`config.mk`:
```
export PLATFORM = asap7
export DESIGN_NAME = elevator_scheduler
export DESIGN_NICKNAME = d
export VERILOG_FILES = /design/src/rtl/elevator_pkg.sv /design/src/rtl/elevator_tick_timer.sv /design/src/rtl/elevator_scheduler.sv
export SDC_FILE = /design/constraint.sdc
export NUM_CORES = 1
export LEC_CHECK = 0
export BUFFER_PORTS_ARGS = -buffer_cell BUFx4_ASAP7_75t_R
export CAP_MARGIN = 25
export CORE_UTILIZATION = 27
export CORNER = TC
export CTS_CLUSTER_SIZE = 16
export DETAILED_ROUTE_END_ITERATION = 8
export GPL_TIMING_DRIVEN = 0
export HOLD_SLACK_MARGIN = 12.0
export PLACE_DENSITY = 0.49
export SYNTH_ARGS = -nofsm -noshare
export SYNTH_HDL_FRONTEND = slang
export SYNTH_HIERARCHICAL = 1
export SYNTH_MINIMUM_KEEP_SIZE = 0
export SYNTH_SLANG_ARGS = --single-unit
```
`constraint.sdc`:
```
# times in ps, capacitances in fF
create_clock -name clk -period 360 [get_ports clk]
set_input_delay 18 -clock clk [delete_from_list [all_inputs] [get_ports clk]]
set_output_delay 18 -clock clk [all_outputs]
set_load 0.5 [all_outputs]
```
`src/rtl/elevator_pkg.sv`:
```
// Shared types and floor-code constants for the elevator scheduler slice.
package elevator_pkg;

  typedef enum logic [1:0] {IDLE, MOVE, DOOR} state_t;

  localparam int FLOOR_W = 3;
  localparam logic [FLOOR_W-1:0] FLOOR_NONE   = 3'd0;
  localparam logic [FLOOR_W-1:0] FLOOR_BOTTOM = 3'd1;

endpackage

```
`src/rtl/elevator_tick_timer.sv`:
```
// Down-counter paced by the divider tick; shared by the travel and door phases.
module elevator_tick_timer #(
  parameter int W = 2
) (
  input  logic         clk,
  input  logic         rst,
  input  logic         tick,
  input  logic         en,
  input  logic         load,
  input  logic [W-1:0] load_val,
  output logic         done
);

  logic [W-1:0] value;

  always_ff @(posedge clk or negedge rst) begin
    if (!rst) begin
      value <= '0;
    end else if (load) begin
      value <= load_val;
    end else if (en && tick && value != '0) begin
      value <= value - 1'b1;
    end
  end

  // done marks the tick that takes the count from 1 to 0
  assign done = en && tick && (value == W'(1));

endmodule

```
`src/rtl/elevator_scheduler.sv`:
```
// SCAN-order car scheduler: latches floor requests, steps the car and holds the door.
module elevator_scheduler
  import elevator_pkg::*;
#(
  parameter int NUM_FLOORS = 5,
  parameter int MOVE_TICKS = 2,
  parameter int DOOR_TICKS = 3
) (
  input  logic                  clk,
  input  logic                  rst,
  input  logic                  tick,
  input  logic                  req_valid,
  input  logic [FLOOR_W-1:0]    req_floor,
  output logic [FLOOR_W-1:0]    cur_floor,
  output logic                  dir_up,
  output logic                  moving,
  output logic                  door_open,
  output logic [NUM_FLOORS-1:0] pending
);

  localparam int TMAX = (MOVE_TICKS > DOOR_TICKS) ? MOVE_TICKS : DOOR_TICKS;
  localparam int TW   = $clog2(TMAX + 1);
  localparam logic [TW-1:0]      MOVE_LOAD = TW'(MOVE_TICKS);
  localparam logic [TW-1:0]      DOOR_LOAD = TW'(DOOR_TICKS);
  localparam logic [FLOOR_W-1:0] TOP_FLOOR = FLOOR_W'(NUM_FLOORS);

  function automatic logic [NUM_FLOORS-1:0] floor_mask(input logic [FLOOR_W-1:0] f);
    floor_mask = '0;
    for (int unsigned i = 0; i < NUM_FLOORS; i++)
      if (f == FLOOR_W'(i + 1)) floor_mask[i] = 1'b1;
  endfunction

  // {any request elsewhere, direction to take}: keep heading if work lies ahead
  function automatic logic [1:0] pick_dir(input logic [NUM_FLOORS-1:0] m,
                                          input logic [FLOOR_W-1:0]    f,
                                          input logic                  up);
    logic above, below, ahead;
    above = 1'b0;
    below = 1'b0;
    for (int unsigned i = 0; i < NUM_FLOORS; i++) begin
      if (FLOOR_W'(i + 1) > f)      above = above | m[i];
      else if (FLOOR_W'(i + 1) < f) below = below | m[i];
    end
    ahead    = up ? above : below;
    pick_dir = {above | below, ahead ? up : ~up};
  endfunction

  state_t                state, state_n;
  logic [FLOOR_W-1:0]    floor_n, next_step;
  logic                  dir_n, open_req, open_n;
  logic [NUM_FLOORS-1:0] pend_n, set_mask, clr_mask, req_mask, cur_mask, step_mask;
  logic                  req_ok, req_here, req_step;
  logic                  tmr_load, tmr_done;
  logic [TW-1:0]         tmr_val;
  logic [1:0]            pick;

  assign req_ok    = req_valid && req_floor >= FLOOR_BOTTOM && req_floor <= TOP_FLOOR;
  assign req_mask  = req_ok ? floor_mask(req_floor) : '0;
  assign req_here  = req_ok && req_floor == cur_floor;
  assign cur_mask  = floor_mask(cur_floor);
  assign next_step = dir_up ? ((cur_floor == TOP_FLOOR)    ? cur_floor : cur_floor + 1'b1)
                            : ((cur_floor == FLOOR_BOTTOM) ? cur_floor : cur_floor - 1'b1);
  assign step_mask = floor_mask(next_step);
  assign req_step  = req_ok && req_floor == next_step;

  elevator_tick_timer #(.W(TW)) u_timer (
    .clk      (clk),
    .rst      (rst),
    .tick     (tick),
    .en       (state != IDLE),
    .load     (tmr_load),
    .load_val (tmr_val),
    .done     (tmr_done)
  );

  always_comb begin
    state_n  = state;
    floor_n  = cur_floor;
    dir_n    = dir_up;
    open_n   = open_req;
    set_mask = '0;
    clr_mask = '0;
    tmr_load = 1'b0;
    tmr_val  = MOVE_LOAD;
    pick     = '0;
    case (state)
      IDLE: begin
        if (open_req || |(pending & cur_mask)) begin
          state_n  = DOOR;
          clr_mask = cur_mask;
          open_n   = 1'b0;
          tmr_load = 1'b1;
          tmr_val  = DOOR_LOAD;
        end else if (|pending) begin
          pick     = pick_dir(pending, cur_floor, 1'b1);
          state_n  = MOVE;
          dir_n    = pick[0];
          tmr_load = 1'b1;
        end
        // a call for the parked floor opens the door without ever entering pending
        if (req_here && state_n == IDLE) open_n = 1'b1;
        else if (!(req_here && state_n == DOOR)) set_mask = req_mask;
      end
      MOVE: begin
        if (tmr_done) begin
          floor_n = next_step;
          if (|((pending | req_mask) & step_mask)) begin
            state_n  = DOOR;
            clr_mask = step_mask;
            tmr_load = 1'b1;
            tmr_val  = DOOR_LOAD;
          end else begin
            pick = pick_dir(pending, next_step, dir_up);
            if (pick[1]) begin
              dir_n    = pick[0];
              tmr_load = 1'b1;
            end else begin
              state_n = IDLE;
            end
          end
        end
        if (!(tmr_done && req_step)) set_mask = req_mask;
      end
      DOOR: begin
        if (req_here) begin
          tmr_load = 1'b1;
          tmr_val  = DOOR_LOAD;
        end else begin
          set_mask = req_mask;
          if (tmr_done) begin
            pick = pick_dir(pending, cur_floor, dir_up);
            if (pick[1]) begin
              state_n  = MOVE;
              dir_n    = pick[0];
              tmr_load = 1'b1;
            end else begin
              state_n = IDLE;
            end
          end
        end
      end
      default: state_n = IDLE;
    endcase
    pend_n = (pending & ~clr_mask) | set_mask;
  end

  always_ff @(posedge clk or negedge rst) begin
    if (!rst) begin
      state     <= IDLE;
      cur_floor <= FLOOR_BOTTOM;
      dir_up    <= 1'b1;
      pending   <= '0;
      open_req  <= 1'b0;
    end else begin
      state     <= state_n;
      cur_floor <= floor_n;
      dir_up    <= dir_n;
      pending   <= pend_n;
      open_req  <= open_n;
    end
  end

  assign moving    = (state == MOVE);
  assign door_open = (state == DOOR);

endmodule

```
`asap7_excerpts/config.mk`:
```
# Some lines of asap7/config.mk
# The design's config.mk overrides what is set with ?=.
export DONT_USE_CELLS          = *x1p*_ASAP7* *xp*_ASAP7*
export DONT_USE_CELLS          += SDF* ICG*
export MIN_ROUTING_LAYER       ?= M2
export MIN_CLK_ROUTING_LAYER   ?= M4
export MAX_ROUTING_LAYER       ?= M7
```
`asap7_excerpts/tech.lef`:
```
# Some lines of asap7/lef/asap7_tech_1x_201209.lef
LAYER M1
  TYPE ROUTING ;
  DIRECTION VERTICAL ;
  PITCH 0.036 ;
  WIDTH 0.018 ;
END M1
LAYER M2
  TYPE ROUTING ;
  DIRECTION HORIZONTAL ;
  WIDTH 0.018 ;
  PITCH 0.045 0.036 ;
END M2
LAYER M3
  TYPE ROUTING ;
  DIRECTION VERTICAL ;
  PITCH 0.036 ;
  WIDTH 0.018 ;
END M3
LAYER M4
  TYPE ROUTING ;
  DIRECTION HORIZONTAL ;
  PITCH 0.048 ;
  WIDTH 0.024 ;
END M4
LAYER M5
  TYPE ROUTING ;
  DIRECTION VERTICAL ;
  PITCH 0.048 ;
  WIDTH 0.024 ;
END M5
LAYER M6
  TYPE ROUTING ;
  DIRECTION HORIZONTAL ;
  PITCH 0.064 ;
  WIDTH 0.032 ;
END M6
LAYER M7
  TYPE ROUTING ;
  DIRECTION VERTICAL ;
  PITCH 0.064 ;
  WIDTH 0.032 ;
  TYPE ROUTING ;
  DIRECTION VERTICAL ;
END M7
# Some lines of asap7/lef/asap7sc7p5t_28_R_1x_220121a.lef
SITE asap7sc7p5t
  CLASS CORE ;
  SIZE 0.054 BY 0.270 ;
END asap7sc7p5t
```
`asap7_excerpts/setRC.tcl`:
```
# Some lines of asap7/setRC.tcl
# kohm/um and fF/um, for estimates until the routed wires are extracted.
set_layer_rc -layer M2 -resistance 4.62311E-02 -capacitance 1.84542E-01
set_layer_rc -layer M3 -resistance 3.63251E-02 -capacitance 1.53955E-01
set_layer_rc -layer M4 -resistance 2.03083E-02 -capacitance 1.89434E-01
set_layer_rc -layer M5 -resistance 1.93005E-02 -capacitance 1.71593E-01
set_layer_rc -layer M6 -resistance 1.18619E-02 -capacitance 1.76146E-01
set_layer_rc -layer M7 -resistance 1.25311E-02 -capacitance 1.47030E-01
set_wire_rc -signal -resistance 3.23151E-02 -capacitance 1.73323E-01
set_wire_rc -clock -resistance 5.13971E-02 -capacitance 1.44549E-01
```
`asap7_excerpts/cells.lib`:
```
/* Parts of the Liberty data used for synthesis and timing (excerpt, values as in the source).
   Cells: for some kinds of gate, the type with the most instances after synthesis (run 1). Some
   cells of the worst setup path after layout (run 1) are included. Some of that path's arcs have
   their delay table, with only the index points near the path's slews and loads. Where several
   tables fit an arc's edges, the slowest sets its delay; tables that set no delay on this path are
   left out. The other tables are samples, cut to their first index points. All files have the units
   and conditions of the first. Everything else is left out. */
/* asap7/lib/NLDM/asap7sc7p5t_AO_RVT_TT_nldm_211120.lib.gz */
library (asap7sc7p5t_AO_RVT_TT_nldm_211120) {
  delay_model : table_lookup;
  capacitive_load_unit (1,ff);
  leakage_power_unit : "1pW";
  time_unit : "1ps";
  voltage_unit : "1V";
  input_threshold_pct_fall : 50;
  input_threshold_pct_rise : 50;
  nom_temperature : 25;
  nom_voltage : 0.7;
  output_threshold_pct_fall : 50;
  output_threshold_pct_rise : 50;
  slew_lower_threshold_pct_fall : 10;
  slew_lower_threshold_pct_rise : 10;
  slew_upper_threshold_pct_fall : 90;
  slew_upper_threshold_pct_rise : 90;
  operating_conditions (PVT_0P7V_25C) {
    process : 1;
    temperature : 25;
    voltage : 0.7;
  }
  lu_table_template (delay_template_7x7_x1) {
    variable_1 : input_net_transition;
    variable_2 : total_output_net_capacitance;
  }
  cell (AO21x1_ASAP7_75t_R) {
    area : 0.08748;
    leakage_power () {
      value : 121.333;
    }
    pin (Y) {
      direction : output;
      function : "(A1 * A2) + (B)";
    }
    pin (A1) {
      direction : input;
      capacitance : 0.556025;
    }
    pin (A2) {
      direction : input;
      capacitance : 0.57002;
    }
    pin (B) {
      direction : input;
      capacitance : 0.570737;
    }
  }
  cell (AO32x1_ASAP7_75t_R) {
    area : 0.11664;
    pin (Y) {
      direction : output;
      function : "(A1 * A2 * A3) + (B1 * B2)";
      timing () {
        related_pin : "B1";
        timing_sense : positive_unate;
        timing_type : combinational;
        when : "(A1 * A2 * !A3 * B2)";
        cell_fall (delay_template_7x7_x1) {
          index_1 ("5, 10, 20");
          index_2 ("1.44, 2.88, 5.76");
          values ( \
            "31.5512, 37.2721, 47.3542", \
            "33.0748, 38.6973, 48.7076", \
            "35.9005, 41.6236, 51.7072" \
          );
        }
      }
    }
    pin (A1) {
      direction : input;
      capacitance : 0.502399;
    }
    pin (A2) {
      direction : input;
      capacitance : 0.416872;
    }
    pin (A3) {
      direction : input;
      capacitance : 0.465327;
    }
    pin (B1) {
      direction : input;
      capacitance : 0.443051;
    }
    pin (B2) {
      direction : input;
      capacitance : 0.401133;
    }
  }
}
/* asap7/lib/NLDM/asap7sc7p5t_INVBUF_RVT_TT_nldm_220122.lib.gz */
library (asap7sc7p5t_INVBUF_RVT_TT_nldm_211120) {
  lu_table_template (delay_template_7x7_x1) {
    variable_1 : input_net_transition;
    variable_2 : total_output_net_capacitance;
  }
  cell (BUFx6f_ASAP7_75t_R) {
    area : 0.1458;
    pin (Y) {
      direction : output;
      function : "A";
      timing () {
        related_pin : "A";
        timing_sense : positive_unate;
        timing_type : combinational;
        cell_fall (delay_template_7x7_x1) {
          index_1 ("20, 40, 80");
          index_2 ("5.76, 11.52");
          values ( \
            "23.4789, 27.2467", \
            "29.6023, 33.501", \
            "38.1133, 42.1747" \
          );
        }
      }
    }
    pin (A) {
      direction : input;
      capacitance : 1.20287;
    }
  }
  cell (INVx1_ASAP7_75t_R) {
    area : 0.04374;
    leakage_power () {
      value : 51.1588;
    }
    pin (Y) {
      direction : output;
      function : "!A";
    }
    pin (A) {
      direction : input;
      capacitance : 0.619928;
    }
  }
}
/* asap7/lib/NLDM/asap7sc7p5t_OA_RVT_TT_nldm_211120.lib.gz */
library (asap7sc7p5t_OA_RVT_TT_nldm_211120) {
  lu_table_template (delay_template_7x7_x1) {
    variable_1 : input_net_transition;
    variable_2 : total_output_net_capacitance;
  }
  cell (OA21x2_ASAP7_75t_R) {
    area : 0.10206;
    leakage_power () {
      value : 177.822;
    }
    pin (Y) {
      direction : output;
      function : "(A1 * B) + (A2 * B)";
      timing () {
        related_pin : "A1";
        timing_sense : positive_unate;
        timing_type : combinational;
        cell_fall (delay_template_7x7_x1) {
          index_1 ("20, 40");
          index_2 ("1.44, 2.88");
          values ( \
            "27.6404, 31.1131", \
            "32.2388, 35.7356" \
          );
        }
      }
    }
    pin (A1) {
      direction : input;
      capacitance : 0.554684;
    }
    pin (A2) {
      direction : input;
      capacitance : 0.584891;
    }
    pin (B) {
      direction : input;
      capacitance : 0.572654;
    }
  }
}
/* asap7/lib/NLDM/asap7sc7p5t_SEQ_RVT_TT_nldm_220123.lib */
library (asap7sc7p5t_SEQ_RVT_TT_nldm_220123) {
  lu_table_template (delay_template_7x7) {
    variable_1 : input_net_transition;
    variable_2 : total_output_net_capacitance;
  }
  power_lut_template (passive_power_template_7x1) {
    variable_1 : input_transition_time;
  }
  cell (DFFASRHQNx1_ASAP7_75t_R) {
    area : 0.37908;
    leakage_power () {
      value : 288.555;
    }
    pin (QN) {
      direction : output;
      function : "IQN";
      timing () {
        related_pin : "CLK";
        timing_sense : non_unate;
        timing_type : rising_edge;
        cell_fall (delay_template_7x7) {
          index_1 ("20, 40, 80");
          index_2 ("2.88, 5.76, 11.52");
          values ( \
            "72.3062, 85.7377, 107.359", \
            "77.9739, 91.4094, 113.046", \
            "86.1947, 99.6339, 121.274" \
          );
        }
      }
    }
    pin (CLK) {
      direction : input;
      capacitance : 0.462899;
      internal_power () {
        when : "(!D * !RESETN * !SETN * !QN)";
        rise_power (passive_power_template_7x1) {
          index_1 ("5, 10, 20");
          values ( \
            "0.267014, 0.264108, 0.259228" \
          );
        }
      }
    }
    pin (D) {
      direction : input;
      capacitance : 0.561679;
    }
    pin (RESETN) {
      direction : input;
      capacitance : 0.73979;
    }
    pin (SETN) {
      direction : input;
      capacitance : 1.07945;
    }
    ff (IQN,IQNN) {
      clear : "!SETN";
      clocked_on : "CLK";
      next_state : "!D";
      preset : "!RESETN";
    }
  }
}
/* asap7/lib/NLDM/asap7sc7p5t_SIMPLE_RVT_TT_nldm_211120.lib.gz */
library (asap7sc7p5t_SIMPLE_RVT_TT_nldm_211120) {
  lu_table_template (delay_template_7x7_x1) {
    variable_1 : input_net_transition;
    variable_2 : total_output_net_capacitance;
  }
  cell (NAND2x1_ASAP7_75t_R) {
    area : 0.08748;
    leakage_power () {
      value : 91.2355;
    }
    pin (Y) {
      direction : output;
      function : "(!A) + (!B)";
    }
    pin (A) {
      direction : input;
      capacitance : 0.990183;
    }
    pin (B) {
      direction : input;
      capacitance : 0.990331;
    }
  }
  cell (NAND2x2_ASAP7_75t_R) {
    area : 0.1458;
    pin (Y) {
      direction : output;
      function : "(!A) + (!B)";
      timing () {
        related_pin : "B";
        timing_sense : negative_unate;
        timing_type : combinational;
        cell_fall (delay_template_7x7_x1) {
          index_1 ("20, 40");
          index_2 ("1.44, 2.88");
          values ( \
            "10.3667, 13.2746", \
            "13.0418, 17.0663" \
          );
        }
      }
    }
    pin (A) {
      direction : input;
      capacitance : 1.92205;
    }
    pin (B) {
      direction : input;
      capacitance : 2.03952;
    }
  }
  cell (NOR2x2_ASAP7_75t_R) {
    area : 0.1458;
    pin (Y) {
      direction : output;
      function : "(!A * !B)";
      timing () {
        related_pin : "A";
        timing_sense : negative_unate;
        timing_type : combinational;
        cell_rise (delay_template_7x7_x1) {
          index_1 ("5, 10, 20");
          index_2 ("2.88, 5.76");
          values ( \
            "12.3153, 18.0024", \
            "13.8412, 19.5567", \
            "16.5588, 22.3175" \
          );
        }
      }
    }
    pin (A) {
      direction : input;
      capacitance : 1.93079;
    }
    pin (B) {
      direction : input;
      capacitance : 2.05083;
    }
  }
  cell (OR3x1_ASAP7_75t_R) {
    area : 0.08748;
    pin (Y) {
      direction : output;
      function : "(A) + (B) + (C)";
      timing () {
        related_pin : "B";
        timing_sense : positive_unate;
        timing_type : combinational;
        cell_fall (delay_template_7x7_x1) {
          index_1 ("5, 10, 20");
          index_2 ("1.44, 2.88, 5.76");
          values ( \
            "31.0292, 36.947, 47.2419", \
            "32.1562, 38.094, 48.3869", \
            "34.5532, 40.4876, 50.7821" \
          );
        }
      }
    }
    pin (A) {
      direction : input;
      capacitance : 0.591509;
    }
    pin (B) {
      direction : input;
      capacitance : 0.553062;
    }
    pin (C) {
      direction : input;
      capacitance : 0.553348;
    }
  }
}
```
== The excerpt's cells in the synthesized netlist (run 1) ==
{| class="wikitable"
|+ Instances and area
! cell type !! number !! area of all instances (um2)
|-
| INVx1 || 25 || 1.094
|-
| AO21x1 || 23 || 2.012
|-
| NAND2x1 || 15 || 1.312
|-
| DFFASRHQNx1 || 14 || 5.307
|-
| OA21x2 || 14 || 1.429
|-
| OR3x1 || 13 || 1.137
|-
| BUFx6f || 6 || 0.875
|-
| AO32x1 || 4 || 0.467
|-
| NAND2x2 || 2 || 0.292
|-
| types not in the excerpt (29) || 111 || 12.203
|-
| total || 227 || 26.127
|}

== Cell delays on the worst setup path of the routed design (run 1) ==
Extracted parasitics: loads include the wires, and delays are computed at the effective capacitance, not at the whole load.

* Path kind: reg2reg
* Launch clock arrival: 45.2 ps

{| class="wikitable"
|+ Arc by arc
! cell type !! arc !! edge in and out !! wire delay to the input (ps) !! input slew (ps) !! fanout !! load capacitance (fF) !! arc delay (ps)
|-
| DFFASRHQNx1 || CLK -> QN || rise -> fall || 0.0 || 30.5 || 5 || 5.25 || 86.1
|-
| BUFx6f || A -> Y || fall -> fall || 0.3 || 55.4 || 5 || 8.92 || 34.7
|-
| NOR2x2 || A -> Y || fall -> rise || 0.4 || 17.2 || 3 || 3.64 || 17.2
|-
| NAND2x2 || B -> Y || rise -> fall || 0.3 || 21.9 || 3 || 2.70 || 13.1
|-
| AO21x1 || A2 -> Y || fall -> fall || 0.4 || 15.3 || 2 || 1.43 || 24.8
|-
| AO221x1 || A2 -> Y || fall -> fall || 0.2 || 15.2 || 1 || 0.98 || 33.1
|-
| AO32x1 || B1 -> Y || fall -> fall || 0.1 || 14.2 || 2 || 1.92 || 36.0
|-
| OA21x2 || A1 -> Y || fall -> fall || 0.3 || 20.3 || 1 || 0.76 || 26.0
|-
| OA21x2 || A2 -> Y || fall -> fall || 0.1 || 9.0 || 1 || 0.95 || 23.6
|-
| OR3x1 || B -> Y || fall -> fall || 0.1 || 9.5 || 2 || 1.68 || 33.0
|-
| BUFx3 || A -> Y || fall -> fall || 0.1 || 18.7 || 2 || 1.94 || 22.2
|-
| AO21x1 || A2 -> Y || fall -> fall || 0.2 || 9.4 || 1 || 0.67 || 19.9
|-
| AO21x2 || B -> Y || fall -> fall || 0.1 || 9.6 || 1 || 0.72 || 24.8
|}

* Arrival time: 442.4 ps
* Data required time: 404.0 ps
* Path slack: -38.4 ps

==> results of run 1 <==
what timing repair did:
action | CTS | global route
setup buffers | 11 | 7
pin swaps | 11 | 7
gates resized for setup | 8 | 0
hold endpoints to repair | 15 | 0
hold buffers | 4 | 0
endpoints found under the setup margin | 3 | 5
cloned | 1 | 0
per-stage QoR:
stage          instances  hold slack [ps]  instance area, µm²  setup TNS [ps]  util [%]
2_1_floorplan        240           -8.668               26.99          -30.59         -
3_3_place_gp         326            26.85               30.52          -108.2     32.12
3_5_place_dp         326            27.04               30.52          -104.6     32.12
4_1_cts              346            12.27               32.47          -63.61     34.18
5_1_grt              352            12.97               32.99          -100.2     34.73
6_report             352            14.12               32.99          -71.29     34.73
layer usage:
metal	global-route usage [%]	up-vias	wire length, µm	share of wire [%]
M4	1.425	7	58	8.1
M3	12.38	130	339	48
M1	-	896	-	-
M5	1.446	0	12	1.7
M6	0	0	0	0
M2	15.77	1303	303	42
M7	0	-	0	0
cell type report:
class	instances	area (µm²)
multi-input cells	164	17.90
fillers	523	62.01
well taps	72	2.100
clock buffers	4	0.3937
flip-flops and latches	14	5.307
inverters	30	1.400
repair buffers	36	3.353
plain buffers	17	1.881
tie cells	15	0.6561
Yosys cell counts, types with 2 or more instances:
| master | instances |
|---|---|
| AO32x1 | 4 |
| BUFx2 | 7 |
| OA21x2 | 14 |
| AOI211x1 | 2 |
| OR3x1 | 13 |
| NAND2x1 | 15 |
| OAI21x1 | 4 |
| AND3x1 | 8 |
| NAND2x2 | 2 |
| AO21x1 | 23 |
| BUFx3 | 3 |
| INVx1 | 25 |
| OR4x1 | 10 |
| BUFx6f | 6 |
| AO21x2 | 2 |
| AOI221x1 | 3 |
| AND4x1 | 6 |
| OA33x2 | 2 |
| XNOR2x2 | 5 |
| XOR2x2 | 5 |
| OR2x2 | 7 |
| AND2x2 | 9 |
| TIEHIx1 | 2 |
| OA211x2 | 7 |
| AND4x2 | 2 |
| INVx2 | 5 |
| NOR2x1 | 5 |
| AO221x1 | 3 |
| DFFASRHQNx1 | 14 |
| NAND3x1 | 2 |
| AOI21x1 | 5 |
logic make-up after synthesis:
group                      Yosys count  synth area share (%)
other                                2                0.3348
buffers and inverters               47                 12.05
xor gates and xnor gates            10                 6.138
DFF                                 14                 20.31
adders and majority gates            1                0.5022
AOI/OAI and AO/OA                   71                 30.80
and+or+nand+nor                     82                 29.85
critical path, delay by kind of cell, from the launching register on:
kind	cells	cell delay, ps
AO/OA/AOI/OAI	7	188
buffers and inverters	2	57
flip-flops	1	86
AND/OR/NAND/NOR	3	63
power by group:
| part | switching (µW) | internal (µW) |
|---|---|---|
| logic | 277 | 294 |
| clock network | 18.2 | 17.9 |
| registers | 23.6 | 77.2 |
| total | 319 | 389 |
path summary, 6_finish.rpt:
check	to	slack, ps	cells after the start
hold reg to reg	open_req	58	1
setup / recovery	u_timer/value[0]	-38	12
min in group asynchronous	cur_floor[2]	27	4
hold / removal	pending[2]	14	3
setup reg to reg	u_timer/value[0]	-38	12
max in group asynchronous	dir_up	291	4
registers in the layout, summed over array words and instances (netlist names):
| register | cells |
|---|---|
| state | 2 |
| pending | 5 |
| open_req | 1 |
| cur_floor | 3 |
| u_timer/value | 2 |
| dir_up | 1 |
==> flow_summary.json, run 1 <==
{
  "critical_path_class": "reg -> reg",
  "antenna_left": 0,
  "drive_gt1_share_pct": 46.07,
  "violations": "setup timing",
  "via_per_inst": 6.636,
  "slowest_delay_ps": 86,
  "slew_headroom_pct": 77.22,
  "ys.flop_type": "DFFASRHQNx1",
  "nets": 288,
  "chipHeight_um": 11.84,
  "start_util_pct": 27.50,
  "cap_violations": 0,
  "clk_latency_ps": 45,
  "coreArea_um2": 95.00,
  "grt_pass1_vias": 2131,
  "startpoint": "cur_floor[1]",
  "layout_commonest_cell": "INVx1",
  "slowest_stage": "DFFASRHQNx1",
  "port_buffers": 14,
  "clockRootBuffer": "BUFx2",
  "worst_setup_path_start_kind": "flop",
  "min_period_ps": 398.4,
  "postSynth.asyncResetShare_pct": 100.0,
  "grt_pass1_wl_mm": 1.113,
  "die_x_um": 11.84,
  "power.density_nw_per_um2": 21460,
  "crit_chain": "BUFx6f -> NOR2x2 -> NAND2x2 -> AO21x1 -> AO221x1 -> AO32x1 -> OA21x2 -> OA21x2 -> OR3x1 -> BUFx3 -> AO21x1 -> AO21x2",
  "ys_types": 38,
  "hold_class": "in -> reg",
  "synth_warnings": 33,
  "rsz0062_at_grt": "true",
  "pre_cts_slack_ps": -44.29,
  "power_uw": 708.0,
  "rr_startpoint": "cur_floor[1]",
  "avgSynthCellArea_um2": 0.1151,
  "cts_tree": "done",
  "hold_viol": 0,
  "ys_top_cells_by_area": "DFFASRHQNx1, AO21x1, OA21x2",
  "clockBufferDepth": 2,
  "gr-total-overflow": 0,
  "synth-seq-cells": 14,
  "grtUsageTotal_pct": 6.380,
  "slew_violations": 0,
  "yosys.area.top_type_share_pct": 20.31,
  "synth_area_um2": 26.13,
  "place_hpwl_um": 524.3,
  "drt_pass1_iterations": 3,
  "hp-start": "req_valid",
  "ys_seq_area_share_pct": 20.31,
  "wl_um": 713,
  "drc": 0,
  "clkTransAtPathRegs_ps": 31,
  "diodes": 0,
  "leakage_uw": 0.02942,
  "peakVddDrop_mv": 5.343,
  "setup_viol": 2,
  "finClkSkew_ps": 2.875,
  "cts.sinks": 14,
  "critPathArrivalTime_ps": 442,
  "crit_required_ps": 404,
  "num_rows": 36,
  "grt_max_degree": 15,
  "avgRoutedWirePerCell_um": 2.026,
  "worst_setup_path_end_kind": "flop",
  "tightest_slew_ps": 72.89,
  "crit_fanout": 5,
  "dr_total_vias": 2336,
  "die_area_um2": 140.1,
  "final.period_utilization_pct": 110.7,
  "drt_iter0_drc": 124,
  "netlist_instances": 227,
  "place_congestion": 0.5418,
  "ios": 18,
  "final_cell_mix": "INVx1, AO21x1, BUFx3",
  "clock.fmax_ghz": 2.510,
  "cts_made_buffers": 3,
  "setup_ws_ps": -38.41,
  "htreeDepth": 1,
  "status": "finished with violations",
  "area_delta_synth_final_pct": 26.29,
  "yosys.area.top_type": "DFFASRHQNx1"
}
Note: power is estimated with default switching activity, not from simulation.
==> run 2, diff against run 1 <==
--- a/config.mk
+++ b/config.mk
@@ -14,6 +14,7 @@
 export GPL_TIMING_DRIVEN = 0
 export HOLD_SLACK_MARGIN = 12.0
 export PLACE_DENSITY = 0.49
+export REMOVE_ABC_BUFFERS = 1
 export SYNTH_ARGS = -nofsm -noshare
 export SYNTH_HDL_FRONTEND = slang
 export SYNTH_HIERARCHICAL = 1
==> run 2 against run 1 <==
Net effect:
- critical endpoint unchanged
- count of clock-buffer cells in the layout decreased by 1
- the run still ends with setup timing unresolved
- clock power decreased by 30%
- sequential power increased by 6%
- largest power group unchanged
- routed wire length decreased by 5.3%
==> flow_summary.json, run 2 (same netlist as run 1, synthesis figures left out) <==
{
  "tightest_slew_ps": 83.72,
  "drc": 0,
  "setup_viol": 2,
  "grt_pass1_vias": 2007,
  "r2r_slack_ps": -31,
  "die_x_um": 11.84,
  "dr_total_vias": 2274,
  "clockBufferDepth": 2,
  "area_delta_synth_final_pct": 23.55,
  "rsz0062_at_grt": "true",
  "critPathArrivalTime_ps": 434,
  "reg2reg_depth": 12,
  "crit_fanout": 9,
  "dpl.cell_count": 312,
  "final_cell_mix": "INVx1, AO21x1, BUFx4, BUFx3, TIEHIx1",
  "grtUsageTotal_pct": 5.989,
  "cap_violations": 0,
  "grt_pass1_wl_mm": 1.060,
  "gr-total-overflow": 0,
  "peakVddDrop_mv": 3.933,
  "place_congestion": 0.5266,
  "largest_reg_flops": 5,
  "die_area_um2": 140.1,
  "drive_gt1_share_pct": 42.80,
  "port_buffers": 17,
  "min_period_ps": 391.3,
  "cts_tree": "done",
  "routedLengthm2_um": 276,
  "htreeDepth": 1,
  "coreArea_um2": 95.00,
  "drt_pass1_iterations": 4,
  "via_per_inst": 6.630,
  "clkPwrFrac_pct": 3.7,
  "slew_headroom_pct": 73.84,
  "worst_setup_path_start_kind": "flop",
  "final.period_utilization_pct": 108.7,
  "power_frac_seq_pct": 15.7,
  "chipHeight_um": 11.84,
  "cts_made_buffers": 3,
  "rr_startpoint": "cur_floor[1]",
  "layout_commonest_cell": "INVx1",
  "p_int_uw": 374.1,
  "clockRootBuffer": "BUFx2",
  "routed-wl-m3_um": 334,
  "avgRoutedWirePerCell_um": 1.968,
  "nets": 280,
  "clk_latency_ps": 44,
  "diodes": 0,
  "crit_required_ps": 403,
  "finClkSkew_ps": 3.013,
  "hold_class": "in -> async",
  "drt_iter0_drc": 63,
  "ios": 18,
  "largest_register": "pending",
  "slew_violations": 0,
  "start_util_pct": 27.50,
  "clkTransAtPathRegs_ps": 28,
  "violations": "setup timing",
  "p_switching_uw": 309.9,
  "power.density_nw_per_um2": 21190,
  "dr_wl_m4_um": 55,
  "leakage_uw": 0.02826,
  "clock.fmax_ghz": 2.555,
  "status": "finished with violations",
  "place_hpwl_um": 466,
  "pwr-share-comb_pct": 80.6,
  "cts.sinks": 14,
  "antenna_left": 0,
  "worst_setup_path_end_kind": "flop",
  "pre_cts_slack_ps": -123.0,
  "wl_um": 675,
  "setup_ws_ps": -31.33,
  "largestRegisters": "pending: 5 flops, cur_floor: 3 flops",
  "num_rows": 36,
  "critical_path_class": "reg -> reg",
  "grt_max_degree": 15,
  "hold_viol": 0,
  "final_cells": 343,
  "p_sw_share_pct": 45.30,
  "r2r_end": "u_timer/value[0]"
}
run 2: cell count changes in the layout (fill, tap and decap cells not counted), moves of 3 or more:
| cell | delta |
|---|---|
| BUFx2 | -9 |
| BUFx3 | -3 |
| BUFx4 | +3 |
| NAND2x1 | +3 |
| NAND2x2 | -3 |
run 2: power groups by stage:
stage                     clock (µW)  sequential, µW  combinational [µW]
after global routing            26.8             109                 575
after global placement             0             153                 401
after detailed placement           0             152                 401
final                           25.1             107                 552
after CTS                       26.1             107                 519
after floorplan                    0             139                 334
run 2: per-stage QoR:
step / utilization, % / hold slack (ps) / setup TNS (ps) / cell area, µm² / power [µW]
4_1_cts: 33.16 / 12.52 / -55.07 / 31.51 / 652.5
3_5_place_dp: 30.28 / 26.10 / -604.5 / 28.77 / 553.5
5_1_grt: 33.98 / 13.50 / -76.89 / 32.28 / 711.2
6_report: 33.98 / 11.24 / -57.35 / 32.28 / 684.1
3_3_place_gp: 30.28 / 26.03 / -632.6 / 28.77 / 554.6
2_1_floorplan: - / -8.668 / -207.2 / 24.93 / 473.1
run 2: worst max path at each step:
stage               slack, ps    startpoint          endpoint  cells after the start
floorplan                 -79  cur_floor[2]  u_timer/value[0]                     11
global placement         -126  cur_floor[0]  u_timer/value[0]                     11
detailed placement       -123  cur_floor[0]  u_timer/value[0]                     11
CTS                       -32  cur_floor[1]  u_timer/value[0]                     12
global route              -41  cur_floor[1]  u_timer/value[0]                     12
finish                    -31  cur_floor[1]  u_timer/value[0]                     12
run 2: area by class of cell:
cell class	instances	area, µm²
sequential	14	5.307
fill	505	62.72
timing repair buffer	45	4.768
multi-input combinational	164	17.83
clock buffer	3	0.2187
tap	72	2.100
tie	15	0.6561
inverter	30	1.400
run 2: layer usage:
| metal | vias to the layer above | GRT usage [%] | part of all wire, % |
|---|---|---|---|
| M1 | 879 | - | - |
| M2 | 1248 | 14.18 | 41 |
| M3 | 133 | 12.29 | 49 |
| M4 | 14 | 1.803 | 8.1 |
| M5 | 0 | 0.6928 | 1.2 |
| M6 | 0 | 0 | 0 |
| M7 | - | 0 | 0 |
run 2: critical path: stages (launching register included):
cell,delay [ps]
DFFASRHQNx1,64
BUFx6f,27
XOR2x2,43
NAND2x2,16
OA21x2,23
AO221x1,30
AO32x1,35
OA21x2,26
OA21x2,23
OR3x1,33
BUFx3,22
AO21x1,20
AO21x2,25
run 2: timing repair:
action,CTS,global route
gates resized for setup,2,8
pin swaps,4,6
setup buffers,22,4
setup endpoints to repair,10,5
hold buffers,2,0
hold endpoints to repair,14,0
